This design was run with a modified .lib file in place of the original IHP SG13G2 PDK's. Gate delays, capacitances and power were changed (see the excerpt below), so these are not the results of the original IHP SG13G2. The PDK's .lef, .gds and wire RC files are unchanged.

**src/rtl/reg_file_bank.sv**
```systemverilog
// reg_file_bank: general-purpose register file, one byte-lane-masked write
// port, two combinational read ports, saturating committed-write counter.
// Ports: clk, rst_n (async, active-low), we, wbe, waddr, wdata,
//        raddr_a/rdata_a, raddr_b/rdata_b, wr_count.
// Option: define REGFILE_BYPASS_EN to forward same-cycle writes to reads.
module reg_file_bank #(
  parameter int                 DATA_W   = 32,
  parameter int                 ADDR_W   = 5,
  parameter int                 ZERO_REG = 1,
  parameter logic [DATA_W-1:0]  RST_VAL  = '0
) (
  input  logic                  clk,
  input  logic                  rst_n,
  input  logic                  we,
  input  logic [DATA_W/8-1:0]   wbe,
  input  logic [ADDR_W-1:0]     waddr,
  input  logic [DATA_W-1:0]     wdata,
  input  logic [ADDR_W-1:0]     raddr_a,
  output logic [DATA_W-1:0]     rdata_a,
  input  logic [ADDR_W-1:0]     raddr_b,
  output logic [DATA_W-1:0]     rdata_b,
  output logic [15:0]           wr_count
);

  localparam int NB    = DATA_W / 8;
  localparam int DEPTH = 1 << ADDR_W;

  if ((DATA_W % 8) != 0) begin : g_bad_width
    $error("reg_file_bank: DATA_W must be a multiple of 8");
  end

  logic [DATA_W-1:0] r_mem [DEPTH];
  logic [15:0]       r_wr_count;
  logic              w_r0_sup;
  logic              w_commit;

  // Writes to r0 are dropped entirely when it is hardwired to zero.
  assign w_r0_sup = (ZERO_REG != 0) && (waddr == '0);
  assign w_commit = we && (|wbe) && !w_r0_sup;

  always_ff @(posedge clk or negedge rst_n) begin
    if (!rst_n) begin
      for (int i = 0; i < DEPTH; i++) begin
        r_mem[i] <= RST_VAL;
      end
      r_wr_count <= '0;
    end else if (w_commit) begin
      for (int i = 0; i < NB; i++) begin
        if (wbe[i]) begin
          r_mem[waddr][8*i +: 8] <= wdata[8*i +: 8];
        end
      end
      if (r_wr_count != 16'hFFFF) begin
        r_wr_count <= r_wr_count + 16'd1;
      end
    end
  end

  assign wr_count = r_wr_count;

`ifdef REGFILE_BYPASS_EN
  logic [DATA_W-1:0] w_merged;

  // Value the target register will hold after this edge.
  always_comb begin
    w_merged = r_mem[waddr];
    for (int i = 0; i < NB; i++) begin
      if (wbe[i]) begin
        w_merged[8*i +: 8] = wdata[8*i +: 8];
      end
    end
  end

  always_comb begin
    rdata_a = r_mem[raddr_a];
    if (w_commit && (raddr_a == waddr)) begin
      rdata_a = w_merged;
    end
    if ((ZERO_REG != 0) && (raddr_a == '0)) begin
      rdata_a = '0;
    end
  end

  always_comb begin
    rdata_b = r_mem[raddr_b];
    if (w_commit && (raddr_b == waddr)) begin
      rdata_b = w_merged;
    end
    if ((ZERO_REG != 0) && (raddr_b == '0)) begin
      rdata_b = '0;
    end
  end
`else
  always_comb begin
    rdata_a = r_mem[raddr_a];
    if ((ZERO_REG != 0) && (raddr_a == '0)) begin
      rdata_a = '0;
    end
  end

  always_comb begin
    rdata_b = r_mem[raddr_b];
    if ((ZERO_REG != 0) && (raddr_b == '0)) begin
      rdata_b = '0;
    end
  end
`endif

endmodule

```
**config.mk**
```make
export PLATFORM = ihp-sg13g2
export DESIGN_NAME = reg_file_bank
export DESIGN_NICKNAME = d
export VERILOG_FILES = /design/src/rtl/reg_file_bank.sv
export SDC_FILE = /design/constraint.sdc
export NUM_CORES = 2
export LEC_CHECK = 0
export BUFFER_PORTS_ARGS = -buffer_cell sg13g2_buf_1
export CORE_MARGIN = 20
export CORE_UTILIZATION = 40
export CTS_BUF_LIST = sg13g2_buf_8
export CTS_CLUSTER_SIZE = 4
export DETAILED_ROUTE_END_ITERATION = 12
export LIB_FILES = /design/modified/sg13g2_stdcell_typ_1p20V_25C.lib
export PLACE_DENSITY = 0.63
export SETUP_SLACK_MARGIN = 0.05
export SLEW_MARGIN = 20
export SYNTH_ARGS = -nofsm -noshare
export SYNTH_HDL_FRONTEND = slang
export SYNTH_SLANG_ARGS = --single-unit
```
**constraint.sdc**
```tcl
create_clock -name clk -period 2.15 [get_ports clk]
set_input_delay 0.43 -clock clk [delete_from_list [all_inputs] [get_ports clk]]
set_output_delay 0.43 -clock clk [all_outputs]
set_load 0.01 [all_outputs]
```
**ihp-sg13g2_excerpts/config.mk**
```make
# From ihp-sg13g2/config.mk (excerpt)
# The design's config.mk overrides what is set with ?=.
export DONT_USE_CELLS += \
sg13g2_lgcp_1 \
sg13g2_sighold \
sg13g2_slgcp_1 \
sg13g2_dfrbp_2
export MIN_ROUTING_LAYER    ?= Metal2
export MAX_ROUTING_LAYER    ?= Metal5
```
**ihp-sg13g2_excerpts/tech.lef**
```lef
# From ihp-sg13g2/lef/sg13g2_tech.lef (excerpt)
LAYER Metal1
  TYPE ROUTING ;
  DIRECTION HORIZONTAL ;
  PITCH 0.42 ;
  WIDTH 0.16 ;
END Metal1
LAYER Metal2
  TYPE ROUTING ;
  DIRECTION VERTICAL ;
  PITCH 0.48 ;
  WIDTH 0.20 ;
END Metal2
LAYER Metal3
  TYPE ROUTING ;
  DIRECTION HORIZONTAL ;
  PITCH 0.42 ;
  WIDTH 0.20 ;
END Metal3
LAYER Metal4
  TYPE ROUTING ;
  DIRECTION VERTICAL ;
  PITCH 0.48 ;
  WIDTH 0.20 ;
END Metal4
LAYER Metal5
  TYPE ROUTING ;
  DIRECTION HORIZONTAL ;
  PITCH 0.42 ;
  WIDTH 0.20 ;
END Metal5
# From ihp-sg13g2/lef/sg13g2_stdcell.lef (excerpt)
SITE CoreSite
  CLASS CORE ;
  SIZE 0.48 BY 3.78 ;
END CoreSite
```
**ihp-sg13g2_excerpts/setRC.tcl**
```tcl
# From ihp-sg13g2/setRC.tcl (excerpt)
# Resistance in kohm and capacitance in pF, per um of wire. Final timing uses extracted values instead.
set_layer_rc -layer Metal2 -resistance 2.53519E-03 -capacitance 1.69121E-04
set_layer_rc -layer Metal3 -resistance 1.54329E-03 -capacitance 1.82832E-04
set_layer_rc -layer Metal4 -resistance 6.31424E-04 -capacitance 1.66454E-04
set_layer_rc -layer Metal5 -resistance 6.84051E-04 -capacitance 8.57431E-05
set_wire_rc -signal -resistance 2.07259E-03 -capacitance 1.73072E-04
set_wire_rc -clock -resistance 2.48603E-03 -capacitance 1.44812E-04
```
**ihp-sg13g2_excerpts/modified/cells.lib**
```liberty
/* modified .lib: these are not the original PDK's values */
/* An excerpt, not the whole library; the values are the modified ones that the flow read. It holds,
   for a selection of cell families, the type with the most total area after synthesis. It also
   covers part of the worst setup path after synthesis. Some of that path's arcs have their delay
   table, with only the index points near the path's slews and loads. Of an arc's conditions, only
   those that set its delay on the path are kept. The other tables are samples, cut to their first
   index points. Everything else is left out. */
/* /design/modified/sg13g2_stdcell_typ_1p20V_25C.lib (modified) */
library (sg13g2_stdcell_typ_1p20V_25C) {
  delay_model : table_lookup;
  capacitive_load_unit (1,pf);
  leakage_power_unit : "1pW";
  time_unit : "1ns";
  voltage_unit : "1V";
  input_threshold_pct_fall : 50;
  input_threshold_pct_rise : 50;
  nom_voltage : 1.2;
  output_threshold_pct_fall : 50;
  output_threshold_pct_rise : 50;
  slew_lower_threshold_pct_fall : 20;
  slew_lower_threshold_pct_rise : 20;
  slew_upper_threshold_pct_fall : 80;
  slew_upper_threshold_pct_rise : 80;
  power_lut_template (POWER_7x7ds1) {
    variable_1 : input_transition_time;
    variable_2 : total_output_net_capacitance;
  }
  lu_table_template (TIMING_DELAY_7x7ds1) {
    variable_1 : input_net_transition;
    variable_2 : total_output_net_capacitance;
  }
  power_lut_template (passive_POWER_7x1ds1) {
    variable_1 : input_transition_time;
  }
  cell (sg13g2_a221oi_1) {
    area : 14.5152;
    pin (Y) {
      direction : "output";
      function : "!((A1*A2)+(B1*B2)+C1)";
      max_capacitance : 0.3;
      timing () {
        related_pin : "B1";
        timing_sense : negative_unate;
        timing_type : combinational;
        when : "(A1 * !A2 * B2 * !C1)";
        cell_rise (TIMING_DELAY_7x7ds1) {
          index_1 ("0.0186, 0.0966, 0.174");
          index_2 ("0.001, 0.0234, 0.039");
          values ( \
            "0.0620331, 0.192551, 0.281962", \
            "0.0793683, 0.211868, 0.301666", \
            "0.0920309, 0.228746, 0.31877" \
          );
        }
      }
    }
    pin (A1) {
      direction : "input";
      capacitance : 0.0042125;
    }
    pin (A2) {
      direction : "input";
      capacitance : 0.00426351;
    }
    pin (B1) {
      direction : "input";
      capacitance : 0.00415283;
    }
    pin (B2) {
      direction : "input";
      capacitance : 0.00428924;
    }
    pin (C1) {
      direction : "input";
      capacitance : 0.00405538;
    }
  }
  cell (sg13g2_a22oi_1) {
    area : 10.8486;
    cell_leakage_power : 154.14;
    pin (Y) {
      direction : "output";
      function : "!((A1*A2)+(B1*B2))";
      max_capacitance : 0.3;
    }
    pin (A1) {
      direction : "input";
      capacitance : 0.00440713;
    }
    pin (A2) {
      direction : "input";
      capacitance : 0.00439588;
    }
    pin (B1) {
      direction : "input";
      capacitance : 0.00431378;
    }
    pin (B2) {
      direction : "input";
      capacitance : 0.00428185;
    }
  }
  cell (sg13g2_and2_1) {
    area : 9.072;
    cell_leakage_power : 88.0704;
    pin (X) {
      direction : "output";
      function : "(A*B)";
      max_capacitance : 0.3;
      timing () {
        related_pin : "A";
        timing_sense : positive_unate;
        timing_type : combinational;
        cell_rise (TIMING_DELAY_7x7ds1) {
          index_1 ("0.0186, 0.0966, 0.174");
          index_2 ("0.001, 0.0234, 0.039");
          values ( \
            "0.0490601, 0.0999607, 0.132301", \
            "0.0728805, 0.124501, 0.156785", \
            "0.0885121, 0.140744, 0.173196" \
          );
        }
      }
    }
    pin (A) {
      direction : "input";
      capacitance : 0.00249171;
    }
    pin (B) {
      direction : "input";
      capacitance : 0.0024854;
    }
  }
  cell (sg13g2_buf_2) {
    area : 9.072;
    pin (X) {
      direction : "output";
      function : "A";
      max_capacitance : 0.6;
      timing () {
        related_pin : "A";
        timing_sense : positive_unate;
        timing_type : combinational;
        cell_rise (TIMING_DELAY_7x7ds1) {
          index_1 ("0.0186, 0.0966, 0.174");
          index_2 ("0.078, 0.1296");
          values ( \
            "0.185264, 0.263691", \
            "0.2272, 0.305572", \
            "0.255292, 0.333761" \
          );
        }
      }
    }
    pin (A) {
      direction : "input";
      capacitance : 0.0039027;
    }
  }
  cell (sg13g2_buf_4) {
    area : 14.5152;
    cell_leakage_power : 276.63;
    pin (X) {
      direction : "output";
      function : "A";
      max_capacitance : 1.2;
      internal_power () {
        related_pin : "A";
        rise_power (POWER_7x7ds1) {
          index_1 ("0.0186, 0.0966, 0.174");
          index_2 ("0.001, 0.0936");
          values ( \
            "0.0150683, 0.016556", \
            "0.0148476, 0.0158851", \
            "0.0150794, 0.0156729" \
          );
        }
      }
    }
    pin (A) {
      direction : "input";
      capacitance : 0.0055162;
    }
  }
  cell (sg13g2_buf_8) {
    area : 23.5872;
    pin (X) {
      direction : "output";
      function : "A";
      max_capacitance : 2.4;
      timing () {
        related_pin : "A";
        timing_sense : positive_unate;
        timing_type : combinational;
        cell_rise (TIMING_DELAY_7x7ds1) {
          index_1 ("0.0186, 0.0966");
          index_2 ("0.001, 0.1872");
          values ( \
            "0.0608987, 0.140295", \
            "0.10211, 0.182788" \
          );
        }
      }
    }
    pin (A) {
      direction : "input";
      capacitance : 0.012763;
    }
  }
  cell (sg13g2_dfrbpq_1) {
    area : 48.9888;
    cell_leakage_power : 561.568;
    pin (Q) {
      direction : "output";
      function : "IQ";
      max_capacitance : 0.3;
      timing () {
        related_pin : "CLK";
        timing_sense : non_unate;
        timing_type : rising_edge;
        cell_rise (TIMING_DELAY_7x7ds1) {
          index_1 ("0.0186, 0.0966");
          index_2 ("0.001, 0.0234");
          values ( \
            "0.153186, 0.217125", \
            "0.190005, 0.254508" \
          );
        }
      }
    }
    pin (CLK) {
      direction : "input";
      capacitance : 0.00371137;
      internal_power () {
        rise_power (passive_POWER_7x1ds1) {
          index_1 ("0.0186, 0.0966");
          values ( \
            "0.00894791, 0.00863501" \
          );
        }
      }
    }
    pin (D) {
      direction : "input";
      capacitance : 0.00190229;
    }
    pin (RESET_B) {
      direction : "input";
      capacitance : 0.00681612;
    }
    ff (IQ,IQN) {
      clear : "RESET_B'";
      clocked_on : "CLK";
      next_state : "D";
    }
  }
  cell (sg13g2_inv_1) {
    area : 5.4432;
    cell_leakage_power : 41.5821;
    pin (Y) {
      direction : "output";
      function : "!(A)";
      max_capacitance : 0.3;
      timing () {
        related_pin : "A";
        timing_sense : negative_unate;
        timing_type : combinational;
        cell_fall (TIMING_DELAY_7x7ds1) {
          index_1 ("0.0186, 0.0966");
          index_2 ("0.001, 0.0234, 0.039");
          values ( \
            "0.0186908, 0.0678193, 0.100212", \
            "0.0373031, 0.110779, 0.146153" \
          );
        }
      }
    }
    pin (A) {
      direction : "input";
      capacitance : 0.00344094;
    }
  }
  cell (sg13g2_mux2_1) {
    area : 18.144;
    cell_leakage_power : 162.584;
    pin (X) {
      direction : "output";
      function : "(!S*A0)+(S*A1)";
      max_capacitance : 0.3;
      internal_power () {
        related_pin : "S";
        rise_power (POWER_7x7ds1) {
          index_1 ("0.0186, 0.0966, 0.174");
          index_2 ("0.001, 0.0234");
          values ( \
            "0.00916754, 0.00955194", \
            "0.00907528, 0.0094402", \
            "0.00904377, 0.00933718" \
          );
        }
      }
    }
    pin (A0) {
      direction : "input";
      capacitance : 0.00358691;
    }
    pin (A1) {
      direction : "input";
      capacitance : 0.00372115;
    }
    pin (S) {
      direction : "input";
      capacitance : 0.0065149;
    }
  }
  cell (sg13g2_mux4_1) {
    area : 38.1024;
    pin (X) {
      direction : "output";
      function : "(A0*(!S0*!S1))+(A1*(S0*!S1))+(A2*(!S0*S1))+(A3*(S0*S1))";
      max_capacitance : 0.3;
      timing () {
        related_pin : "A3";
        timing_sense : positive_unate;
        timing_type : combinational;
        cell_fall (TIMING_DELAY_7x7ds1) {
          index_1 ("0.0186, 0.0966, 0.174");
          index_2 ("0.001, 0.0234");
          values ( \
            "0.116719, 0.171762", \
            "0.137515, 0.192462", \
            "0.154459, 0.209777" \
          );
        }
      }
    }
    pin (A0) {
      direction : "input";
      capacitance : 0.0035893;
    }
    pin (A1) {
      direction : "input";
      capacitance : 0.00356006;
    }
    pin (A2) {
      direction : "input";
      capacitance : 0.00358755;
    }
    pin (A3) {
      direction : "input";
      capacitance : 0.00366722;
    }
    pin (S0) {
      direction : "input";
      capacitance : 0.0106409;
    }
    pin (S1) {
      direction : "input";
      capacitance : 0.00647328;
    }
  }
  cell (sg13g2_nand2_1) {
    area : 7.2576;
    cell_leakage_power : 86.1203;
    pin (Y) {
      direction : "output";
      function : "!(A*B)";
      max_capacitance : 0.3;
      timing () {
        related_pin : "A";
        timing_sense : negative_unate;
        timing_type : combinational;
        cell_rise (TIMING_DELAY_7x7ds1) {
          index_1 ("0.0186, 0.0966");
          index_2 ("0.001, 0.0234, 0.039");
          values ( \
            "0.0279431, 0.106838, 0.160018", \
            "0.0537579, 0.159301, 0.214378" \
          );
        }
      }
    }
    pin (A) {
      direction : "input";
      capacitance : 0.00375171;
    }
    pin (B) {
      direction : "input";
      capacitance : 0.00387156;
    }
  }
  cell (sg13g2_nor2_1) {
    area : 7.2576;
    cell_leakage_power : 93.7036;
    pin (Y) {
      direction : "output";
      function : "!(A+B)";
      max_capacitance : 0.3;
      timing () {
        related_pin : "A";
        timing_sense : negative_unate;
        timing_type : combinational;
        cell_rise (TIMING_DELAY_7x7ds1) {
          index_1 ("0.0186, 0.0966");
          index_2 ("0.001, 0.0234, 0.039");
          values ( \
            "0.0385921, 0.159084, 0.24168", \
            "0.0603618, 0.187717, 0.270591" \
          );
        }
      }
    }
    pin (A) {
      direction : "input";
      capacitance : 0.00456102;
    }
    pin (B) {
      direction : "input";
      capacitance : 0.00437859;
    }
  }
  cell (sg13g2_o21ai_1) {
    area : 9.072;
    cell_leakage_power : 151.968;
    pin (Y) {
      direction : "output";
      function : "!((A1+A2)*B1)";
      max_capacitance : 0.3;
      timing () {
        related_pin : "A1";
        timing_sense : negative_unate;
        timing_type : combinational;
        cell_rise (TIMING_DELAY_7x7ds1) {
          index_1 ("0.0186, 0.0966");
          index_2 ("0.001, 0.0234");
          values ( \
            "0.0775361, 0.259407", \
            "0.110604, 0.296997" \
          );
        }
      }
    }
    pin (A1) {
      direction : "input";
      capacitance : 0.00485503;
    }
    pin (A2) {
      direction : "input";
      capacitance : 0.00481046;
    }
    pin (B1) {
      direction : "input";
      capacitance : 0.00462187;
    }
  }
  cell (sg13g2_or2_1) {
    area : 9.072;
    cell_leakage_power : 82.7244;
    pin (X) {
      direction : "output";
      function : "(A+B)";
      max_capacitance : 0.3;
      timing () {
        related_pin : "A";
        timing_sense : positive_unate;
        timing_type : combinational;
        cell_rise (TIMING_DELAY_7x7ds1) {
          index_1 ("0.0186, 0.0966, 0.174");
          index_2 ("0.001, 0.0234");
          values ( \
            "0.0428387, 0.0929792", \
            "0.0710831, 0.121621", \
            "0.0892977, 0.140497" \
          );
        }
      }
    }
    pin (A) {
      direction : "input";
      capacitance : 0.00274031;
    }
    pin (B) {
      direction : "input";
      capacitance : 0.0025498;
    }
  }
  cell (sg13g2_xnor2_1) {
    area : 14.5152;
    cell_leakage_power : 186.976;
    pin (Y) {
      direction : "output";
      function : "!(A^B)";
      max_capacitance : 0.3;
      timing () {
        related_pin : "A";
        timing_sense : non_unate;
        timing_type : combinational;
        cell_rise (TIMING_DELAY_7x7ds1) {
          index_1 ("0.0186, 0.0966");
          index_2 ("0.001, 0.0234");
          values ( \
            "0.0397092, 0.136083", \
            "0.0598146, 0.159566" \
          );
        }
      }
    }
    pin (A) {
      direction : "input";
      capacitance : 0.0059591;
    }
    pin (B) {
      direction : "input";
      capacitance : 0.00539361;
    }
  }
}
```
# results with the modified .lib
== Word level (Yosys, flattened, before mapping) ==
Cells that the tools add are included.

* Output and inout port bits: 80
* Input bits: 54
* Memories kept: 0
* Bits in writable memories: 0
* Memory bits (read-only): 0
* Logic and storage cells: 78
* Latch bits: 0
* Bits in registers: 1040

* Shift-type cells: 0
* Mux-type cells: 27
* Add/subtract/negate cells: 1
* Bitwise gates (word level): 3
* $lt $le $gt $ge: 4
* Equality and inequality tests: 1
* Multipliers: 0
* Reductions and logical operators: 9
* Div/mod/pow operators: 0

{| class="wikitable"
|+ Operator list
! cell !! count
|-
| $mux W1024 || 7
|-
| $bwmux W1024 || 4
|-
| $demux W32 S5 || 4
|-
| $bmux W32 S5 || 2
|-
| $mux W32 || 7
|-
| $mux W24 || 1
|-
| $ge A6 B6 Y1 const B || 3
|-
| $not A5 Y6 || 3
|-
| $add A16 B1 Y16 const B || 1
|-
| $mux W16 || 1
|-
| $ne A16 B16 Y1 const B || 1
|-
| $logic_not A5 Y1 || 3
|-
| $mux W8 || 1
|-
| $lt A6 B1 Y1 const B || 1
|-
| $reduce_or A4 Y1 || 1
|-
| $logic_and A1 B1 Y1 || 3
|-
| $reduce_and A2 Y1 || 1
|-
| $logic_not A1 Y1 || 1
|}

== Logic depth before layout (Yosys ltp) ==
* Depth after elaboration: 16
* Gate-level depth with buffers: 9
* Gate-level depth less buffers: 5

== Least setup slack after synthesis ==
No wires, ideal clock.

* Kind: in2out
* From: input port raddr_b[2]
* To: output port rdata_b[19]
* Slack: 0.326 ns
* Required time: 1.720 ns
* Buffers on the path: 3
* Stages on the path: 7
* Arrival: 1.394 ns
* Cell sequence: buf_4 -> buf_8 -> buf_2 -> mux4_1 -> mux4_1 -> a221oi_1 -> inv_1

* Word-level cells in the longest chain between the ends: 5
* Elaborated cells between the ends (all ways): 6
* Those cells by class: mux: 4; bitwise: 1; reduce/logical: 1

{| class="wikitable"
|+ RTL lines
! item !! line !! text
|-
| start: declaration || 20 || <nowiki>input logic [ADDR_W-1:0] raddr_b,</nowiki>
|-
| $not A5 Y6 (not written as such) || 102 || <nowiki>rdata_b = r_mem[raddr_b];</nowiki>
|-
| $bmux W32 S5 || 102 ||
|-
| $mux W32 (not written as such) (2 in series) || 102 ||
|-
| $mux W32 * || 103 || <nowiki>if ((ZERO_REG != 0) && (raddr_b == '0)) begin</nowiki>
|-
| end: declaration || 21 || <nowiki>output logic [DATA_W-1:0] rdata_b,</nowiki>
|}

Mark *: on every way between the ends. The rest lies on a longest branch, timed or not. The select of a mux whose other input is x is not followed.

== Final worst setup path ==
* From: input port raddr_a[0]
* To: output port rdata_a[17]

* Word-level cells in the longest chain between the ends: 5
* Elaborated cells between the ends (all ways): 6
* Those cells by class: mux: 4; bitwise: 1; reduce/logical: 1

{| class="wikitable"
|+ RTL lines
! item !! line !! text
|-
| start: declaration || 18 || <nowiki>input logic [ADDR_W-1:0] raddr_a,</nowiki>
|-
| $not A5 Y6 (not written as such) || 95 || <nowiki>rdata_a = r_mem[raddr_a];</nowiki>
|-
| $bmux W32 S5 || 95 ||
|-
| $mux W32 (not written as such) (2 in series) || 95 ||
|-
| $mux W32 * || 96 || <nowiki>if ((ZERO_REG != 0) && (raddr_a == '0)) begin</nowiki>
|-
| end: declaration || 19 || <nowiki>output logic [DATA_W-1:0] rdata_a,</nowiki>
|}

Marks and branches as above.

== The excerpt's cells in the synthesized netlist ==
{| class="wikitable"
|+ Cells by type
! library cell !! count !! area (um^2)
|-
| dfrbpq_1 || 1008 || 49380.7
|-
| mux2_1 || 1221 || 22153.8
|-
| mux4_1 || 442 || 16841.3
|-
| buf_4 || 186 || 2699.8
|-
| nand2_1 || 211 || 1531.4
|-
| a22oi_1 || 104 || 1128.3
|-
| buf_2 || 108 || 979.8
|-
| a221oi_1 || 63 || 914.5
|-
| buf_8 || 34 || 802.0
|-
| o21ai_1 || 76 || 689.5
|-
| nor2_1 || 71 || 515.3
|-
| xnor2_1 || 7 || 101.6
|-
| and2_1 || 11 || 99.8
|-
| inv_1 || 15 || 81.6
|-
| or2_1 || 2 || 18.1
|-
| types not in the excerpt (20) || 341 || 2979.2
|-
| total || 3900 || 100916.6
|}

== Worst setup path after synthesis, arc by arc ==
No wires, ideal clock.

* Kind: in2out
* Arrival at the input port: 0.4300 ns

{| class="wikitable"
|+ Arc by arc
! library cell !! timing arc !! transitions !! input transition (ns) !! load capacitance (pF) !! cell delay (ns)
|-
| buf_4 || A->X || rise->rise || 0.0000 || 0.0405 || 0.1014
|-
| buf_8 || A->X || rise->rise || 0.0611 || 0.0747 || 0.1151
|-
| buf_2 || A->X || rise->rise || 0.0561 || 0.1268 || 0.2796
|-
| mux4_1 || S0->X || rise->fall || 0.2897 || 0.0036 || 0.2018
|-
| mux4_1 || A3->X || fall->fall || 0.0308 || 0.0042 || 0.1277
|-
| a221oi_1 || B1->Y || fall->rise || 0.0293 || 0.0035 || 0.0790
|-
| inv_1 || A->Y || rise->fall || 0.0754 || 0.0100 || 0.0591
|}

* Arrival: 1.3937 ns
* Required time: 1.7200 ns
* Slack: 0.3263 ns

# results with the modified .lib
==> key figures <==
Place
  • Cells after DPL: about 4500
  • Placer congestion estimate: 0.505
  • Dpl ws: -0.648 ns
  • DP HPWL: roughly 190000 microns
  • Buffers on Ports: 133
  • Post-DP Area: 109000 sq um

STA
  • Max-fanout violation count: 1
  • F_max: ~0.45 GHz
  • RSZ-0062 raised after global routing: true
  • Fin crit period: between 2 and 2.5 ns
  • Worst-Margin Slew: 0.431 ns
  • Setup tns final: -0.0802 ns
  • Worst hold-check slack: 0.124 ns
  • Final Hold Vio Count: 0
  • Final setup margin: -0.0624 ns
  • Clock Skews: 0.0134 ns
  • Final Cycle Share: 1.03
  • Slew Limit Fails: 0
  • Setup Viol. Count Final: 3
  • Worst slew margin: 0.828

Layout
  • Final design utilization: 0.478
  • Most frequent cells in the layout: mux2_1, dfrbpq_1, buf_1
  • Commonest non-fill, non-tap cell in the layout: mux2_1
  • Fin area: between 100000 and 150000 sq um
  • Layout Nets: roughly 5000
  • Antenna Cells: 0
  • Share of cells above drive strength 1: 0.247
  • Layout Cells excl Fill: between 4000 and 5000
  • Area grow syn2layout: 18.7%

CTS
  • Maximum clock path buffer count: 4
  • CTS tree: done
  • Clock Tree Root: buf_8
  • Clk slew on worst S/H paths: approximately 0.030 ns
  • # clock sinks: roughly 1000
  • Clk Latency, worst-skew pair: 0.61 ns
  • Num CTS Buffers: 333
  • H-Tree Depth: 6

Detailed routing
  • Metal4 WL post-DR: 8800 microns
  • DRT Metal2 WL: 126000 microns
  • Max Used Layer: Metal5
  • DRC: 0
  • DR vias: roughly 38000
  • Drt first pass iters: 5
  • DRT antenna net count: 0
  • Routed Wire Length: roughly 260000 microns
  • Metal3 wire length: between 100000 and 150000 microns
  • Vias per std cell: roughly 7.6
  • Detail-routed net length per standard cell: around 52 microns
  • 1st-iter DRT viols: about 2300

Setup path
  • Buffer and inverter count on the worst path: 7
  • FF-to-FF path depth: 5
  • Critical path depth: 12
  • Crit-path cells: buf_16 -> buf_16 -> buf_16 -> buf_16 -> buf_16 -> mux4_1 -> nand2_2 -> o21ai_1 -> nand2_1 -> nand3_1 -> buf_4 -> buf_8
  • Worst r2r src: wr_count[7]$_DFFE_PN0P_
  • Slowest cell on crit path: nand3_1
  • Crit path kind: in -> out
  • Worst Setup SP: raddr_a[0]
  • FF-to-FF setup slack: approximately 0.70 ns
  • Crit path launch type: input port
  • CP endpoint kind: output port
  • Worst setup path endpoint: rdata_a[17]
  • CP required: 1.72 ns
  • Delay-heaviest family, CP: buffers and inverters
  • Most frequent CP cell: buf_16
  • WP data arrival: around 1.8 ns
  • CP max stage delay: about 0.29 ns
  • CP max FO: 7
  • R2R Path End: wr_count[3]$_DFFE_PN0P_

Synthesis
  • Synth unique cells: 35
  • Synth top area cells: dfrbpq_1, mux2_1, mux4_1, buf_4, nand2_1
  • Syn_area_per_cell: about 26 sq um
  • Gate count of the mapped netlist: between 3000 and 4000
  • Post-Syn Area: approximately 100000 sq um
  • Net count after synthesis: a little under 4000
  • Area share of the largest cell type after synthesis: 0.489
  • Cell taking the most area after synthesis: dfrbpq_1
  • Yosys reg bits: just over 1000
  • Yosys warns: 1
  • Post-synthesis sequential area ratio: 0.489

Global route
  • Vias in the first global route: between 40000 and 50000
  • Initial antenna violation count: 4
  • Largest net degree at the start of global routing: 17
  • First-pass GRT wire length: between 300000 and 400000 microns
  • Gr usage total: 0.109
  • Total gr overflow: 0

Die
  • Die X: 542 microns
  • # Taps: 0
  • Core ar.: between 200000 and 300000 sq um
  • Rows: 132
  • I/O Pins: 134
  • Starting Density: 0.403
  • Die area: 294000 sq um
  • Vert. Die Dim: between 500 and 600 microns

Run
  • MaxCap Viol Count: 0

Power
  • Peak supply drop: about 19000 uV
  • Pwr/cell area: 414 nW/um^2
  • Tot Pwr: just under 50 mW
  • Leak pwr: about 7500 nW

Run status
  • Failing checks: fanout limit, setup timing
  • Status: finished with violations

Min path
  • Worst Hold Class: in -> reg
-- flip-flops by register name, indices dropped and copies added (netlist names) --
name	flops
r_mem	992
wr_count	16
-- cell usage after synthesis, drive strengths merged --
library cell	instances
dfrbpq	1008
nor4	6
o21ai	76
and2	11
a22oi	104
nand2	230
nor2b	33
nand3	12
nor2	79
a21oi	32
inv	15
nor3	18
nand2b	38
mux2	1221
xnor2	7
nand4	3
and4	4
xor2	3
nand3b	2
buf	486
mux4	442
and3	3
a21o	2
a221oi	63
or2	2
-- worst reg2reg max path, delay by kind of cell (launching register included) --
| kind | cells | stage delay [ns] |
|---|---|---|
| flip-flops | 1 | 0.24 |
| XOR/XNOR | 1 | 0.08 |
| AND/OR/NAND/NOR | 3 | 0.59 |
| AO/OA/AOI/OAI | 1 | 0.43 |
-- power by group --
part	internal [mW]	switching, mW
Clock	9.65	7.96
Sequential	23.3	1.54
Combinational	3.97	3.14
-- kinds of logic after synthesis --
| kind of cell | synth area share |
|---|---|
| compound gates | 0.0302 |
| xor+xnor | 0.00144 |
| buf+inv | 0.0566 |
| flops | 0.489 |
| mux | 0.386 |
| simple gates | 0.0360 |
-- worst min path at each step --
stage / startpoint / endpoint / slack, ns / cells past startpoint
floorplan: wr_count[3]$_DFFE_PN0P_ / wr_count[3]$_DFFE_PN0P_ / 0.27 / 1
global placement: wr_count[3]$_DFFE_PN0P_ / wr_count[3]$_DFFE_PN0P_ / 0.26 / 1
detailed placement: wr_count[10]$_DFFE_PN0P_ / wr_count[10]$_DFFE_PN0P_ / 0.27 / 1
CTS: wdata[12] / r_mem[12]$_DFFE_PN0P_ / 0.0003 / 2
global route: wdata[3] / r_mem[355]$_DFFE_PN0P_ / 0.005 / 2
finish: wdata[20] / r_mem[660]$_DFFE_PN0P_ / 0.12 / 2
-- per-layer routing --
metal	vias to the layer above	GRT usage
Metal1	18151	-
Metal2	18652	0.249
Metal3	898	0.189
Metal4	11	0.00300
Metal5	-	0
-- area by class of cell --
class | instances | area [sq um]
multi-input combinational | 2391 | 46200
sequential | 1008 | 49700
inverter | 15 | 85.3
clock buffer | 337 | 7950
fill | 13305 | 131000
timing repair buffer | 1205 | 16000
-- repair_timing --
| item | 4_1_cts | 5_1_grt |
|---|---|---|
| pin swaps | 70 | 95 |
| hold buffers | 6 | 3 |
| setup buffers | 31 | 61 |
| endpoints found under the hold margin | 18 | 13 |
| resized for setup | 261 | 224 |
| endpoints found under the setup margin | 64 | 60 |
(Power assumes the default switching activity.)
